## src/rtl/tree_grng_bit_feeder.sv

```systemverilog
// 64-bit xorshift random-bit source feeding the 8-bit tree Gaussian sampler.
// Delivers 56 fresh bits per sample, sliced into eight probability-bit groups, behind valid/ready.
module tree_grng_bit_feeder #(
    parameter logic [63:0] SEED   = 64'h0000_0000_0000_0001,
    parameter int          WARMUP = 16,
    parameter int          CNT_W  = 32
) (
    input  logic             clk,
    input  logic             rst,
    input  logic             seed_valid,
    input  logic [63:0]      seed,
    input  logic             out_ready,
    output logic             out_valid,
    output logic             pbits7,
    output logic             pbits6,
    output logic [1:0]       pbits5,
    output logic [3:0]       pbits4,
    output logic [7:0]       pbits3,
    output logic [15:0]      pbits2,
    output logic [15:0]      pbits1,
    output logic [7:0]       pbits0,
    output logic             busy,
    output logic [CNT_W-1:0] sample_count
);

    generate
        if (SEED == 64'd0) begin : g_bad_seed
            $error("tree_grng_bit_feeder: SEED must be nonzero");
        end
        if (WARMUP < 0) begin : g_bad_warmup
            $error("tree_grng_bit_feeder: WARMUP must be non-negative");
        end
    endgenerate

    typedef enum logic [1:0] {
        ST_WARMUP = 2'd0,
        ST_FILL   = 2'd1,
        ST_RUN    = 2'd2
    } state_t;

    localparam int     WU_W      = (WARMUP < 2) ? 1 : $clog2(WARMUP);
    localparam state_t RST_STATE = (WARMUP == 0) ? ST_FILL : ST_WARMUP;

    function automatic logic [63:0] xorshift_step(input logic [63:0] x);
        logic [63:0] x1;
        logic [63:0] x2;
        x1 = x ^ (x << 13);
        x2 = x1 ^ (x1 >> 7);
        return x2 ^ (x2 << 17);
    endfunction

    state_t            state_q, state_d;
    logic [63:0]       x_q, x_d;
    logic [WU_W-1:0]   cnt_q, cnt_d;
    logic              valid_q, valid_d;
    logic [55:0]       data_q, data_d;
    logic [CNT_W-1:0]  count_q, count_d;
    logic [63:0]       step_x;

    assign step_x = xorshift_step(x_q);

    always_comb begin
        // NOTE: every target gets its hold value first so no path can infer a latch.
        state_d = state_q;
        x_d     = x_q;
        cnt_d   = cnt_q;
        valid_d = valid_q;
        data_d  = data_q;
        count_d = count_q;

        case (state_q)
            ST_WARMUP: begin
                x_d   = step_x;
                cnt_d = cnt_q + WU_W'(1);
                if (cnt_q == WU_W'(WARMUP - 1)) begin
                    state_d = ST_FILL;
                end
            end
            ST_FILL: begin
                x_d     = step_x;
                data_d  = step_x[55:0];
                valid_d = 1'b1;
                state_d = ST_RUN;
            end
            ST_RUN: begin
                if (valid_q && out_ready) begin
                    x_d     = step_x;
                    data_d  = step_x[55:0];
                    count_d = count_q + CNT_W'(1);
                end
            end
            default: state_d = RST_STATE;
        endcase

        // Reseed overrides the generator and flow state, but a coincident transfer still counts.
        if (seed_valid) begin
            x_d     = (seed == 64'd0) ? SEED : seed;
            cnt_d   = '0;
            valid_d = 1'b0;
            state_d = RST_STATE;
        end
    end

    // NOTE: sequential state uses non-blocking assignments so all flops update together.
    always_ff @(posedge clk or posedge rst) begin
        if (rst) begin
            state_q <= RST_STATE;
            x_q     <= SEED;
            cnt_q   <= '0;
            valid_q <= 1'b0;
            data_q  <= '0;
            count_q <= '0;
        end else begin
            state_q <= state_d;
            x_q     <= x_d;
            cnt_q   <= cnt_d;
            valid_q <= valid_d;
            data_q  <= data_d;
            count_q <= count_d;
        end
    end

    assign out_valid    = valid_q;
    assign busy         = (state_q != ST_RUN);
    assign sample_count = count_q;

    assign pbits7 = data_q[55];
    assign pbits6 = data_q[54];
    assign pbits5 = data_q[53:52];
    assign pbits4 = data_q[51:48];
    assign pbits3 = data_q[47:40];
    assign pbits2 = data_q[39:24];
    assign pbits1 = data_q[23:8];
    assign pbits0 = data_q[7:0];

endmodule

```

## config.mk

```make
export PLATFORM = asap7
export DESIGN_NAME = tree_grng_bit_feeder
export DESIGN_NICKNAME = d
export VERILOG_FILES = /design/src/rtl/tree_grng_bit_feeder.sv
export SDC_FILE = /design/constraint.sdc
export NUM_CORES = 1
export LEC_CHECK = 0
export BUFFER_PORTS_ARGS = -buffer_cell BUFx2_ASAP7_75t_R
export CAP_MARGIN = 20
export CORE_AREA = 0.5 0.5 14 20.9
export CORNER = BC
export DETAILED_ROUTE_END_ITERATION = 6
export DIE_AREA = 0 0 14.5 21.4
export PLACE_DENSITY_LB_ADDON = 0.12
export SYNTH_ARGS = -nofsm -noshare
export SYNTH_HDL_FRONTEND = slang
export SYNTH_SLANG_ARGS = --single-unit
export TNS_END_PERCENT = 100
```

## constraint.sdc

```tcl
# times in ps, capacitances in fF
create_clock -name clk -period 675 [get_ports clk]
set_input_delay 101.25 -clock clk [delete_from_list [all_inputs] [get_ports clk]]
set_output_delay 101.25 -clock clk [all_outputs]
set_load 5 [all_outputs]
```

# Yosys cells after proc, flatten, opt, wreduce, memory -nomap -nowiden
# Index checks and enable logic that the tools add are counted.
dict set report word_totals {
  mem_count 0
  out_inout_bits 90
  latch_bits 0
  rom_bits 0
  inputBits 68
  regBits 159
  ram_bits 0
}
dict set report op_classes {
  order_cmp 0
  addsub 2
  mux 13
  n_shift 0
  n_bitwise 3
  div 0
  n_eq_ne 8
  multipliers 0
  n_reduce_logical 12
}
# cell n
set ops {}
lappend ops {{64-bit two-way mux} 3}
lappend ops {{64-bit one-hot mux with 2 select lines} 1}
lappend ops {{64-bit XOR} 2}
lappend ops {{56-bit one-hot mux with 2 select lines} 1}
lappend ops {{64-bit logical NOT} 1}
lappend ops {{64-bit by 57-bit XOR with 64-bit output} 1}
lappend ops {{56-bit two-way mux} 1}
lappend ops {{32-bit by 1-bit adder with 32-bit output (second input constant)} 1}
lappend ops {{4-bit two-way mux} 2}
lappend ops {{2-bit AND reduction} 4}
lappend ops {{2-bit != test (second input constant)} 3}
lappend ops {{3-bit != test (second input constant)} 2}
lappend ops {{2-bit one-hot mux with 3 select lines} 1}
lappend ops {{2-bit nonzero test} 3}
lappend ops {{4-bit by 1-bit adder with 4-bit output (second input constant)} 1}
lappend ops {{4-bit == test (second input constant)} 1}
lappend ops {{2-bit two-way mux} 2}
lappend ops {{3-bit nonzero test} 1}
lappend ops {{2-bit by 1-bit == test with 1-bit output (second input constant)} 1}
lappend ops {{2-bit == test (second input constant)} 1}
lappend ops {{2-bit logical NOT} 1}
lappend ops {{1-bit two-way mux} 2}
lappend ops {{2-bit OR reduction} 1}
lappend ops {{1-bit logical AND} 1}

# Depth between registers and ports, before layout
# Gate-level depths: netlist (run 1).
dict set report logic_depth {
  depth_word 6
  ltp_mapped 7
  depth_no_buf 5
}

# Worst setup path after synthesis (run 1)
# No wires, ideal clock.
dict set report synth_path {
  path_type {input to register}
  start {input port out_ready}
  end {register count_q[26] (netlist: sample_count[26])}
  t_arrival_ps 257.6
  setup_ps 14.7
  slack_ps 402.7
  stages 7
  n_path_buf 2
  cell_sequence {INVx1 > OR5x1 > BUFx3 > OR4x2 > BUFx3 > OR4x1 > XNOR2x2}
}
dict set report synth_between {
  elab_chain_len 2
}
# element line
set synth_lines {}
lappend synth_lines {{start, declared} 12} ;# input logic out_ready,
lappend synth_lines {{1-bit logical AND} 86} ;# if (valid_q && out_ready) begin
lappend synth_lines {{2-bit AND reduction (no line)} --}
lappend synth_lines {{end signal, assigned} 119} ;# count_q <= count_d;
lappend synth_lines {{end, declared} 57} ;# logic [CNT_W-1:0] count_q, count_d;
# No other way between the ends.
# A chain may end at the register's enable or synchronous reset.

# Worst setup path after layout (run 1)
dict set report layout_path {
  start {input port seed_valid}
  end {register x_q[4]}
}
dict set report layout_between {
  elab_chain_len 2
  elab_cells_between_ends 4
}
# element line
set layout_lines {}
lappend layout_lines {{start, declared} 10} ;# input logic seed_valid,
lappend layout_lines {{3-bit != test (no line) / 3-bit nonzero test (equally long branches)} --}
lappend layout_lines {{2-bit AND reduction (no line)} --}
lappend layout_lines {{end signal, assigned} 108} ;# x_q <= SEED;
lappend layout_lines {{end signal, assigned} 115} ;# x_q <= x_d;
lappend layout_lines {{end, declared} 53} ;# logic [63:0] x_q, x_d;
# Parallel ways exist; a longest one is shown, timed or not.

==> results of run 1 <==
area by class of cell:
cell class / instances / area (um^2)
Tap cell: 150 / 4.37
Inverter: 173 / 7.60
Timing Repair Buffer: 160 / 11.7
Fill cell: 1483 / 113
Tie cell: 159 / 6.95
Clock buffer: 25 / 4.91
Clock inverter: 6 / 0.510
Multi-Input combinational cell: 479 / 63.1
Sequential cell: 159 / 60.3
stage by stage:
step | hold WS, ps | area [um^2]
6_report | 47.0 | 159
3_5_place_dp | 47.1 | 154
2_1_floorplan | 44.6 | 141
3_3_place_gp | 46.4 | 154
5_1_grt | 48.5 | 159
4_1_cts | 47.5 | 159
worst max-delay path, delay by kind of cell:
kind / cells / cell delay [ps]
AOI/OAI and AO/OA: 2 / 64
buffers and inverters: 2 / 129
and+or+nand+nor: 1 / 90
logic make-up after synthesis:
kind of cell           synth area share
buffers and inverters            0.0770
AND/OR/NAND/NOR                  0.0941
other                          0.000327
XOR/XNOR                          0.229
flip-flops                        0.451
AO/OA/AOI/OAI                     0.148
state kept, by name, indices dropped and copies added, names as in the netlist:
name          flops
out_valid         1
x_q              64
state_q           2
cnt_q             4
data_q           56
sample_count     32
cells in the final DEF (no fill, tap or decap), types with 2 or more instances in the layout:
cell type    instances
NAND2x1             24
OR3x1               13
DFFASRHQNx1        159
AOI21x1              9
OAI21x1              2
INVx1              172
XOR2x2              38
AO21x1              22
INVx4                5
BUFx12               6
INVx3                2
NOR2x1               7
BUFx2              159
OR4x1               20
XNOR2x1              3
AO222x2             51
OA21x2              55
AND3x1               5
OAI22x1              2
AND2x2               6
XNOR2x2            150
TIEHIx1            159
BUFx3                3
OR2x2               40
OR4x2                2
AO32x1               9
OR5x1               13
BUFx10              16
OR3x4                3
metal layers:
metal / vias to the layer above / global-route usage
M3: 512 / 0.284
M1: 3219 / -
M2: 5196 / 0.251
M4: 113 / 0.0263
M6: 0 / 0
M5: 0 / 0.0380
M7: - / 0
power by group through the flow:
stage	sequential, uW	combinational (uW)	clock [uW]
after global placement	584	2080	0
final	580	2100	349
after floorplan	562	1820	0
after CTS	578	2090	352
after global routing	585	2140	364
after detailed placement	584	2090	0
worst max-delay path by stage:
| stage | start | end | slack, ps | cells after the start |
|---|---|---|---|---|
| after floorplan | rst | x_q[0] | 161 | 1 |
| after global placement | seed_valid | x_q[4] | 258 | 5 |
| after detailed placement | seed_valid | x_q[4] | 256 | 5 |
| after CTS | seed_valid | x_q[4] | 319 | 5 |
| after global routing | seed_valid | x_q[4] | 290 | 5 |
| final | seed_valid | x_q[4] | 286 | 5 |
cells in the mapped netlist (3+ instances only):
master,instances,share of area
INVx1,173,0.057
DFFASRHQNx1,159,0.45
XNOR2x2,150,0.18
OA21x2,55,0.042
AO222x2,51,0.067
OR2x2,40,0.026
XOR2x2,38,0.046
BUFx2,33,0.018
NAND2x1,25,0.016
AO21x1,22,0.014
OR4x1,20,0.015
OR3x1,13,0.0085
OR5x1,13,0.011
AO32x1,9,0.0079
AOI21x1,9,0.0079
NOR2x1,7,0.0046
AND2x2,6,0.0039
AND3x1,5,0.0033
OR3x4,3,0.0029
XNOR2x1,3,0.0039
==> qor.txt, run 1 <==
Crit Path Class - input port to flop
synthesized area per cell - 0.158 um^2
Net count, final - 1217
n_diodes - 0
Buffers on Ports - 157
Worst-Margin Slew - 253 ps
synth warn - 1
H-tree depth - 4
HP Class - flop to flop
top routing layer in use - M5
clk buf depth - 2
fmax - 2570 MHz
fraction of registers with async set or reset after synthesis - 1.00
ys flop type - DFFASRHQNx1
Final Worst Setup Slack - 286 ps
Net Sw Power - 1090 uW
Sw Share - 0.360
Netlist cell types - 30
Mapped Cells - 848
Leak - 0.0856 uW
Clock power frac - 0.115
Worst R2R Path Depth - 5
sequential area share after synthesis - 0.451
DRT M2 WL - 1.05 mm
Crit. End Element - flop
core area - 272 um^2
worst reg2reg setup slack - 358 ps
io pins - 158
Critical Path RT - 730 ps
status - completed
endpoints failing hold - 0
CTS resizes - 0
share of post-route cells with drive strength above 1 - 0.466
Final TNS setup - 0 ps
Mapped Area - 134 um^2
placed cells - 1280
drt drc - 0
max_slew headroom - 0.210
Post-CTS Setup Bufs - 0
count of final max-slew check failures - 0
combinational share of power - 0.693
Die X-Extent - 14.5 um
Hold EP - sample_count[17]
DP Wirelength - 2.40 mm
crit-path cells - BUFx2 > INVx1 > AND2x2 > AO32x1 > AO21x1
CTS tree - built
clock root cell - BUFx4
final period utilization - 0.576
Rows - 75
Seq pwr share - 0.192
pwr dens - 19000 nW/um^2
post-layout util - 0.586
worst skew pair latency - 64 ps
hold-fix buffers at CTS - 0
Post-Layout Cell Count - 1311
Num CTS Buffers - 17
RR Startpoint - state_q[0]
wire per inst - 2.38 um
post-route ant nets - 0
max incr delay on CP - 90 ps
Die Y - 21.4 um
GP Congestion - 0.562
HP Start - sample_count[17]
CP startpoint kind - input port
first-pass GRT wire length - 4.61 mm
DR WL M4 - 222 um
max-cap violations - 0
Tmin final - 389 ps
post-synthesis register bit count - 159
Routed WL - 3.12 mm
critical path arrival - 444 ps
grt ovf - 0
worst-case clock skew - 4.03 ps
Die Area - 310 um^2
crit-path max FO - 73
first-pass detailed-route iteration total - 3
DR vias/cell - 6.90
synthesis-to-finish area growth - 19.3%
Worst IR Drop VDD - 7.27 mV
RR Endpoint - data_q[20]
largest net degree at the start of global routing - 74
number of global-route vias before repair - 8244
endpoints failing setup - 0
Vias - 9040
pre-CTS setup slack - 256 ps
WL M3 - 1.74 mm
RSZ-0062 raised after global routing - false
Cell Int Power - 1940 uW
clk slew on worst S/H paths - 12 ps
Pwr Total - 3030 uW
Initial Utilization - 0.491
initial DRC count - 246
GRT Total Usage - 0.124
Clock Sinks - 159
Hold Path Stages - 2
Crit-path slowest cell - AND2x2
Note: power is estimated with default switching activity, not from simulation.
==> inputs of run 2 (changes only) <==
==> constraint.sdc (replaced) <==
# times in ps, capacitances in fF
create_clock -name clk -period 400 [get_ports clk]
set_input_delay 60 -clock clk [delete_from_list [all_inputs] [get_ports clk]]
set_output_delay 60 -clock clk [all_outputs]
set_load 5 [all_outputs]
==> qor.txt, run 2 (same netlist as run 1, synthesis figures left out) <==
synthesis-to-finish area growth - 19.3% (about the same)
core area - 272 um^2 (unchanged)
fillers - 1487 (+0.27%)
DR vias/cell - 6.94 (+0.70%)
Worst IR Drop VDD - 12.1 mV (+67%)
Sw Share - 0.359 (about the same)
Critical Path RT - 449 ps (-281 ps)
max-cap violations - 0 (unchanged)
Cell Int Power - 3250 uW (+68%)
combinational share of power - 0.697 (+0.004)
most frequent cells in the layout - INVx1, BUFx2, DFFASRHQNx1, TIEHIx1, XNOR2x2
clk buf depth - 2 (unchanged)
first-pass detailed-route iteration total - 4 (+1)
Die X-Extent - 14.5 um (unchanged)
Crit. End Element - flop
WL M3 - 1.82 mm (+5.0%)
Leak - 0.0854 uW (-0.13%)
pwr dens - 31800 nW/um^2 (+68%)
post-route ant nets - 0 (unchanged)
Buffers on Ports - 157 (unchanged)
Initial Utilization - 0.491 (unchanged)
first-pass GRT wire length - 4.73 mm (+2.6%)
DP Wirelength - 2.46 mm (+2.5%)
CTS tree - built
GRT Total Usage - 0.127 (+0.00268)
RSZ-0062 raised after global routing - false
max_slew headroom - 0.312 (+0.102)
Routed WL - 3.20 mm (+2.5%)
Worst R2R Path Depth - 5 (unchanged)
HP Class - input port to asynchronous set/reset pin
critical path arrival - 343 ps (-101 ps)
CTS resizes - 0 (unchanged)
Final Worst Setup Slack - 106 ps (-180 ps)
multi-input logic area - 63.1 um^2 (unchanged)
Largest register FFs - 64 (unchanged)
endpoints failing hold - 0 (unchanged)
Die Area - 310 um^2 (unchanged)
Num CTS Buffers - 17 (unchanged)
H-tree depth - 4 (unchanged)
drt drc - 0 (unchanged)
Tmin final - 294 ps
Clock power frac - 0.110 (-0.005)
storage element area - 60.3 um^2 (unchanged)
wire per inst - 2.44 um (+2.4%)
Net count, final - 1221 (+0.33%)
DRT M2 WL - 1.04 mm (-1.7%)
share of post-route cells with drive strength above 1 - 0.467 (+0.000918)
final period utilization - 0.735
Final TNS setup - 0 ps (unchanged)
crit-path max FO - 61 (-16%)
clk slew on worst S/H paths - 12 ps (about the same)
Reg with most FFs - x_q
count of final max-slew check failures - 0 (unchanged)
initial DRC count - 202 (-18%)
Clock Sinks - 159 (unchanged)
io pins - 158 (unchanged)
Worst-Margin Slew - 220 ps (-32.7 ps)
most common cell after layout, fill and taps aside - INVx1
clock root cell - BUFx4
status - completed
GP Congestion - 0.569 (+1.4%)
RR Startpoint - out_valid
n_diodes - 0 (unchanged)
endpoints failing setup - 0 (unchanged)
Post-CTS Setup Bufs - 0 (unchanged)
number of global-route vias before repair - 8411 (+2.0%)
grt ovf - 0 (unchanged)
Net Sw Power - 1820 uW (+67%)
hold-fix buffers at CTS - 0 (unchanged)
fmax - 3400 MHz
RR Endpoint - x_q[40]
worst reg2reg setup slack - 106 ps (-252 ps)
pre-CTS setup slack - 111 ps (-146 ps)
worst-case clock skew - 4.39 ps (+0.357 ps)
CP startpoint kind - flop
Rows - 75 (unchanged)
largest net degree at the start of global routing - 73 (-1.4%)
Seq pwr share - 0.193 (about the same)
DR WL M4 - 238 um (+7.2%)
Vias - 9117 (+0.85%)
Die Y - 21.4 um (unchanged)
Crit Path Class - flop to flop
worst skew pair latency - 65 ps (about the same)
==> run 2: changes by cell type in the layout (fill, tap and decap cells not counted), sizes merged <==
| cell | change |
|---|---|
| BUF | +4 |
| INV | -2 |
==> run 2: layer usage <==
metal  track usage  vias to the layer above  share of wire
M7               0                        -              0
M2           0.252                     5223           0.32
M4          0.0281                      108          0.074
M5          0.0344                        0          0.031
M3           0.296                      562           0.57
M6               0                        0              0
M1               -                     3224              -
==> run 2: worst max-delay path, cell delays in order, from the launching register on <==
cell	delay, ps
DFFASRHQNx1	54
INVx1	17
AO31x2	32
AND2x2	65
BUFx3	38
AO222x2	22
==> run 2: layout make-up <==
type | instances | area share
tie | 159 | 0.0436
clock buffer | 25 | 0.0297
timing repair buffer | 164 | 0.0756
inverter | 173 | 0.0477
sequential | 159 | 0.378
clock inverter | 4 | 0.00183
multi-input combinational | 479 | 0.396
tap | 150 | 0.0274
==> run 2: power by group through the flow <==
stage               Combinational [uW]  Sequential [uW]  Clock [uW]
floorplan                         3070              945           0
global placement                  3520              984           0
detailed placement                3530              983           0
CTS                               3530              974         563
global route                      3620              986         582
finish                            3540              977         558
==> run 2: how the worst max path moves through the flow <==
stage                    start         end  depth (start not counted)
floorplan                  rst      x_q[0]                          1
finish               out_valid     x_q[40]                          5
CTS                 state_q[0]  data_q[38]                          5
global route         out_valid     x_q[40]                          5
detailed placement   out_ready  data_q[38]                          6
global placement     out_ready  data_q[35]                          6
==> run 2: per-stage QoR <==
step,instance area [um^2],power (uW),instances,hold WS [ps],util
2_1_floorplan,141,4010,1006,44.6,-
4_1_cts,159,5070,1313,12.5,0.585
3_5_place_dp,154,4510,1284,46.6,0.567
3_3_place_gp,154,4500,1284,46.2,0.567
6_report,159,5070,1313,8.75,0.585
5_1_grt,159,5190,1313,10.8,0.585
==> inputs of run 3 (changes only) <==
==> constraint.sdc (replaced) <==
# times in ps, capacitances in fF
create_clock -name clk -period 270 [get_ports clk]
set_input_delay 40.5 -clock clk [delete_from_list [all_inputs] [get_ports clk]]
set_output_delay 40.5 -clock clk [all_outputs]
set_load 5 [all_outputs]
==> qor.txt, run 3 (same netlist as run 1, synthesis figures left out) <==
CTS tree - built
clock root cell - BUFx4
Crit Path Class - flop to flop
number of global-route vias before repair - 8650 (+2.8%)
Worst IR Drop VDD - 14.9 mV (+23%)
Critical Path RT - 318 ps (-130 ps)
Initial Utilization - 0.491 (unchanged)
Final TNS setup - 0 ps (unchanged)
Worst-Margin Slew - 183 ps (-37.3 ps)
GP Congestion - 0.556 (-2.4%)
multi-input logic area - 63.1 um^2 (unchanged)
critical path arrival - 304 ps (-39 ps)
n_diodes - 0 (unchanged)
status - completed
first-pass GRT wire length - 4.71 mm (-0.34%)
storage element area - 60.3 um^2 (unchanged)
GRT Total Usage - 0.126 (-0.000641)
Leak - 0.0905 uW (+5.9%)
fmax - 3910 MHz (+15%)
crit-path max FO - 9 (-85%)
pwr dens - 45700 nW/um^2 (+44%)
largest net degree at the start of global routing - 73 (unchanged)
Buffers on Ports - 157 (unchanged)
H-tree depth - 4 (unchanged)
Post-CTS Setup Bufs - 0 (unchanged)
worst skew pair latency - 68 ps (+3 ps)
Clock Sinks - 159 (unchanged)
WL M3 - 1.79 mm (-2.1%)
Die Y - 21.4 um (unchanged)
final period utilization - 0.947 (+0.212)
top routing layer in use - M5
share of post-route cells with drive strength above 1 - 0.500 (+0.0335)
first-pass detailed-route iteration total - 4 (unchanged)
HP Class - input port to flop
Die Area - 310 um^2 (unchanged)
DR vias/cell - 6.69 (-3.6%)
Net count, final - 1297 (+6.2%)
endpoints failing setup - 0 (unchanged)
max-cap violations - 0 (unchanged)
Die X-Extent - 14.5 um (unchanged)
count of final max-slew check failures - 0 (unchanged)
max_slew headroom - 0.429 (+0.116)
Hold EP - x_q[41]
DR WL M4 - 227 um (-4.6%)
Post-Layout Cell Count - 1391 (+5.9%)
Reg with most FFs - x_q
Tmin final - 256 ps (-38.3 ps)
Worst R2R Path Depth - 5 (unchanged)
post-route ant nets - 0 (unchanged)
Num CTS Buffers - 17 (unchanged)
wire per inst - 2.27 um (-6.8%)
clk slew on worst S/H paths - 13 ps (about the same)
most frequent cells in the layout - BUFx2, INVx1, DFFASRHQNx1, TIEHIx1, XNOR2x2
RR Endpoint - sample_count[26]
DP Wirelength - 2.46 mm (about the same)
Hold Path Stages - 3
endpoints failing hold - 0 (unchanged)
HP Start - seed[41]
io pins - 158 (unchanged)
Pwr Total - 7580 uW (+49%)
grt ovf - 0 (unchanged)
worst-case clock skew - 8.35 ps (+3.96 ps)
placed cells - 1296 (+0.93%)
Fin Hold WS - 4.33 ps (-4.42 ps)
CP startpoint kind - flop
Vias - 9309 (+2.1%)
core area - 272 um^2 (unchanged)
most common cell after layout, fill and taps aside - BUFx2
fillers - 1503 (+1.1%)
RR Startpoint - sample_count[2]
Crit. End Element - flop
DRT M2 WL - 1.05 mm (+1.4%)
RSZ-0062 raised after global routing - false
initial DRC count - 168 (-17%)
Largest register FFs - 64 (unchanged)
synthesis-to-finish area growth - 24.1%
worst reg2reg setup slack - 14 ps (-92 ps)
clk buf depth - 2 (unchanged)
Rows - 75 (unchanged)
Routed WL - 3.16 mm (-1.2%)
drt drc - 0 (unchanged)
-- run 3: critical path, stage by stage, from the launching register on --
cell	delay, ps
DFFASRHQNx1	47
OR4x1	29
OR5x1	53
OR4x2	51
OR4x1	31
XNOR2x2	21
-- run 3: repair_timing --
action | in CTS | in global routing
endpoints found under the hold margin | 89 | 4
hold buffers | 60 | 4
gates resized for setup | 0 | 0
-- run 3: worst max-delay path by stage --
| stage | start | end | slack [ps] | cells after the start |
|---|---|---|---|---|
| 6_report | sample_count[2] | sample_count[26] | 14 | 5 |
| 4_1_cts | sample_count[2] | sample_count[18] | 12 | 6 |
| 5_1_grt | sample_count[2] | sample_count[18] | 9 | 6 |
| 2_1_floorplan | rst | x_q[0] | 20 | 1 |
| 3_3_place_gp | sample_count[2] | sample_count[18] | 22 | 6 |
| 3_5_place_dp | sample_count[2] | sample_count[18] | 18 | 6 |
-- run 3: per-stage QoR --
step | utilization | setup slack, ps | instance area [um^2]
6_report | 0.609 | 14.4 | 166
5_1_grt | 0.609 | 8.63 | 166
4_1_cts | 0.608 | 12.0 | 166
3_5_place_dp | 0.572 | 18.4 | 156
3_3_place_gp | 0.572 | 22.1 | 156
2_1_floorplan | - | 20.3 | 141
-- run 3: area by class of cell --
cell class              count  area share
tie cells                 159      0.0419
inverters                 173      0.0458
well taps                 150      0.0264
flip-flops and latches    159       0.363
multi-input cells         479       0.381
clock buffers              25      0.0299
clock inverters             6     0.00299
repair buffers            240       0.109
-- run 3: power by group --
group	total, uW	switching (uW)	internal [uW]	leakage [uW]
registers	1440	290	1150	0.0186
logic	5260	2080	3180	0.0669
clock network	875	350	525	0.00506
-- run 3: routing by layer --
metal	track usage	vias to the layer above
M1	-	3377
M2	0.254	5277
M3	0.291	551
M4	0.0286	104
M5	0.0356	0
M6	0	0
M7	0	-
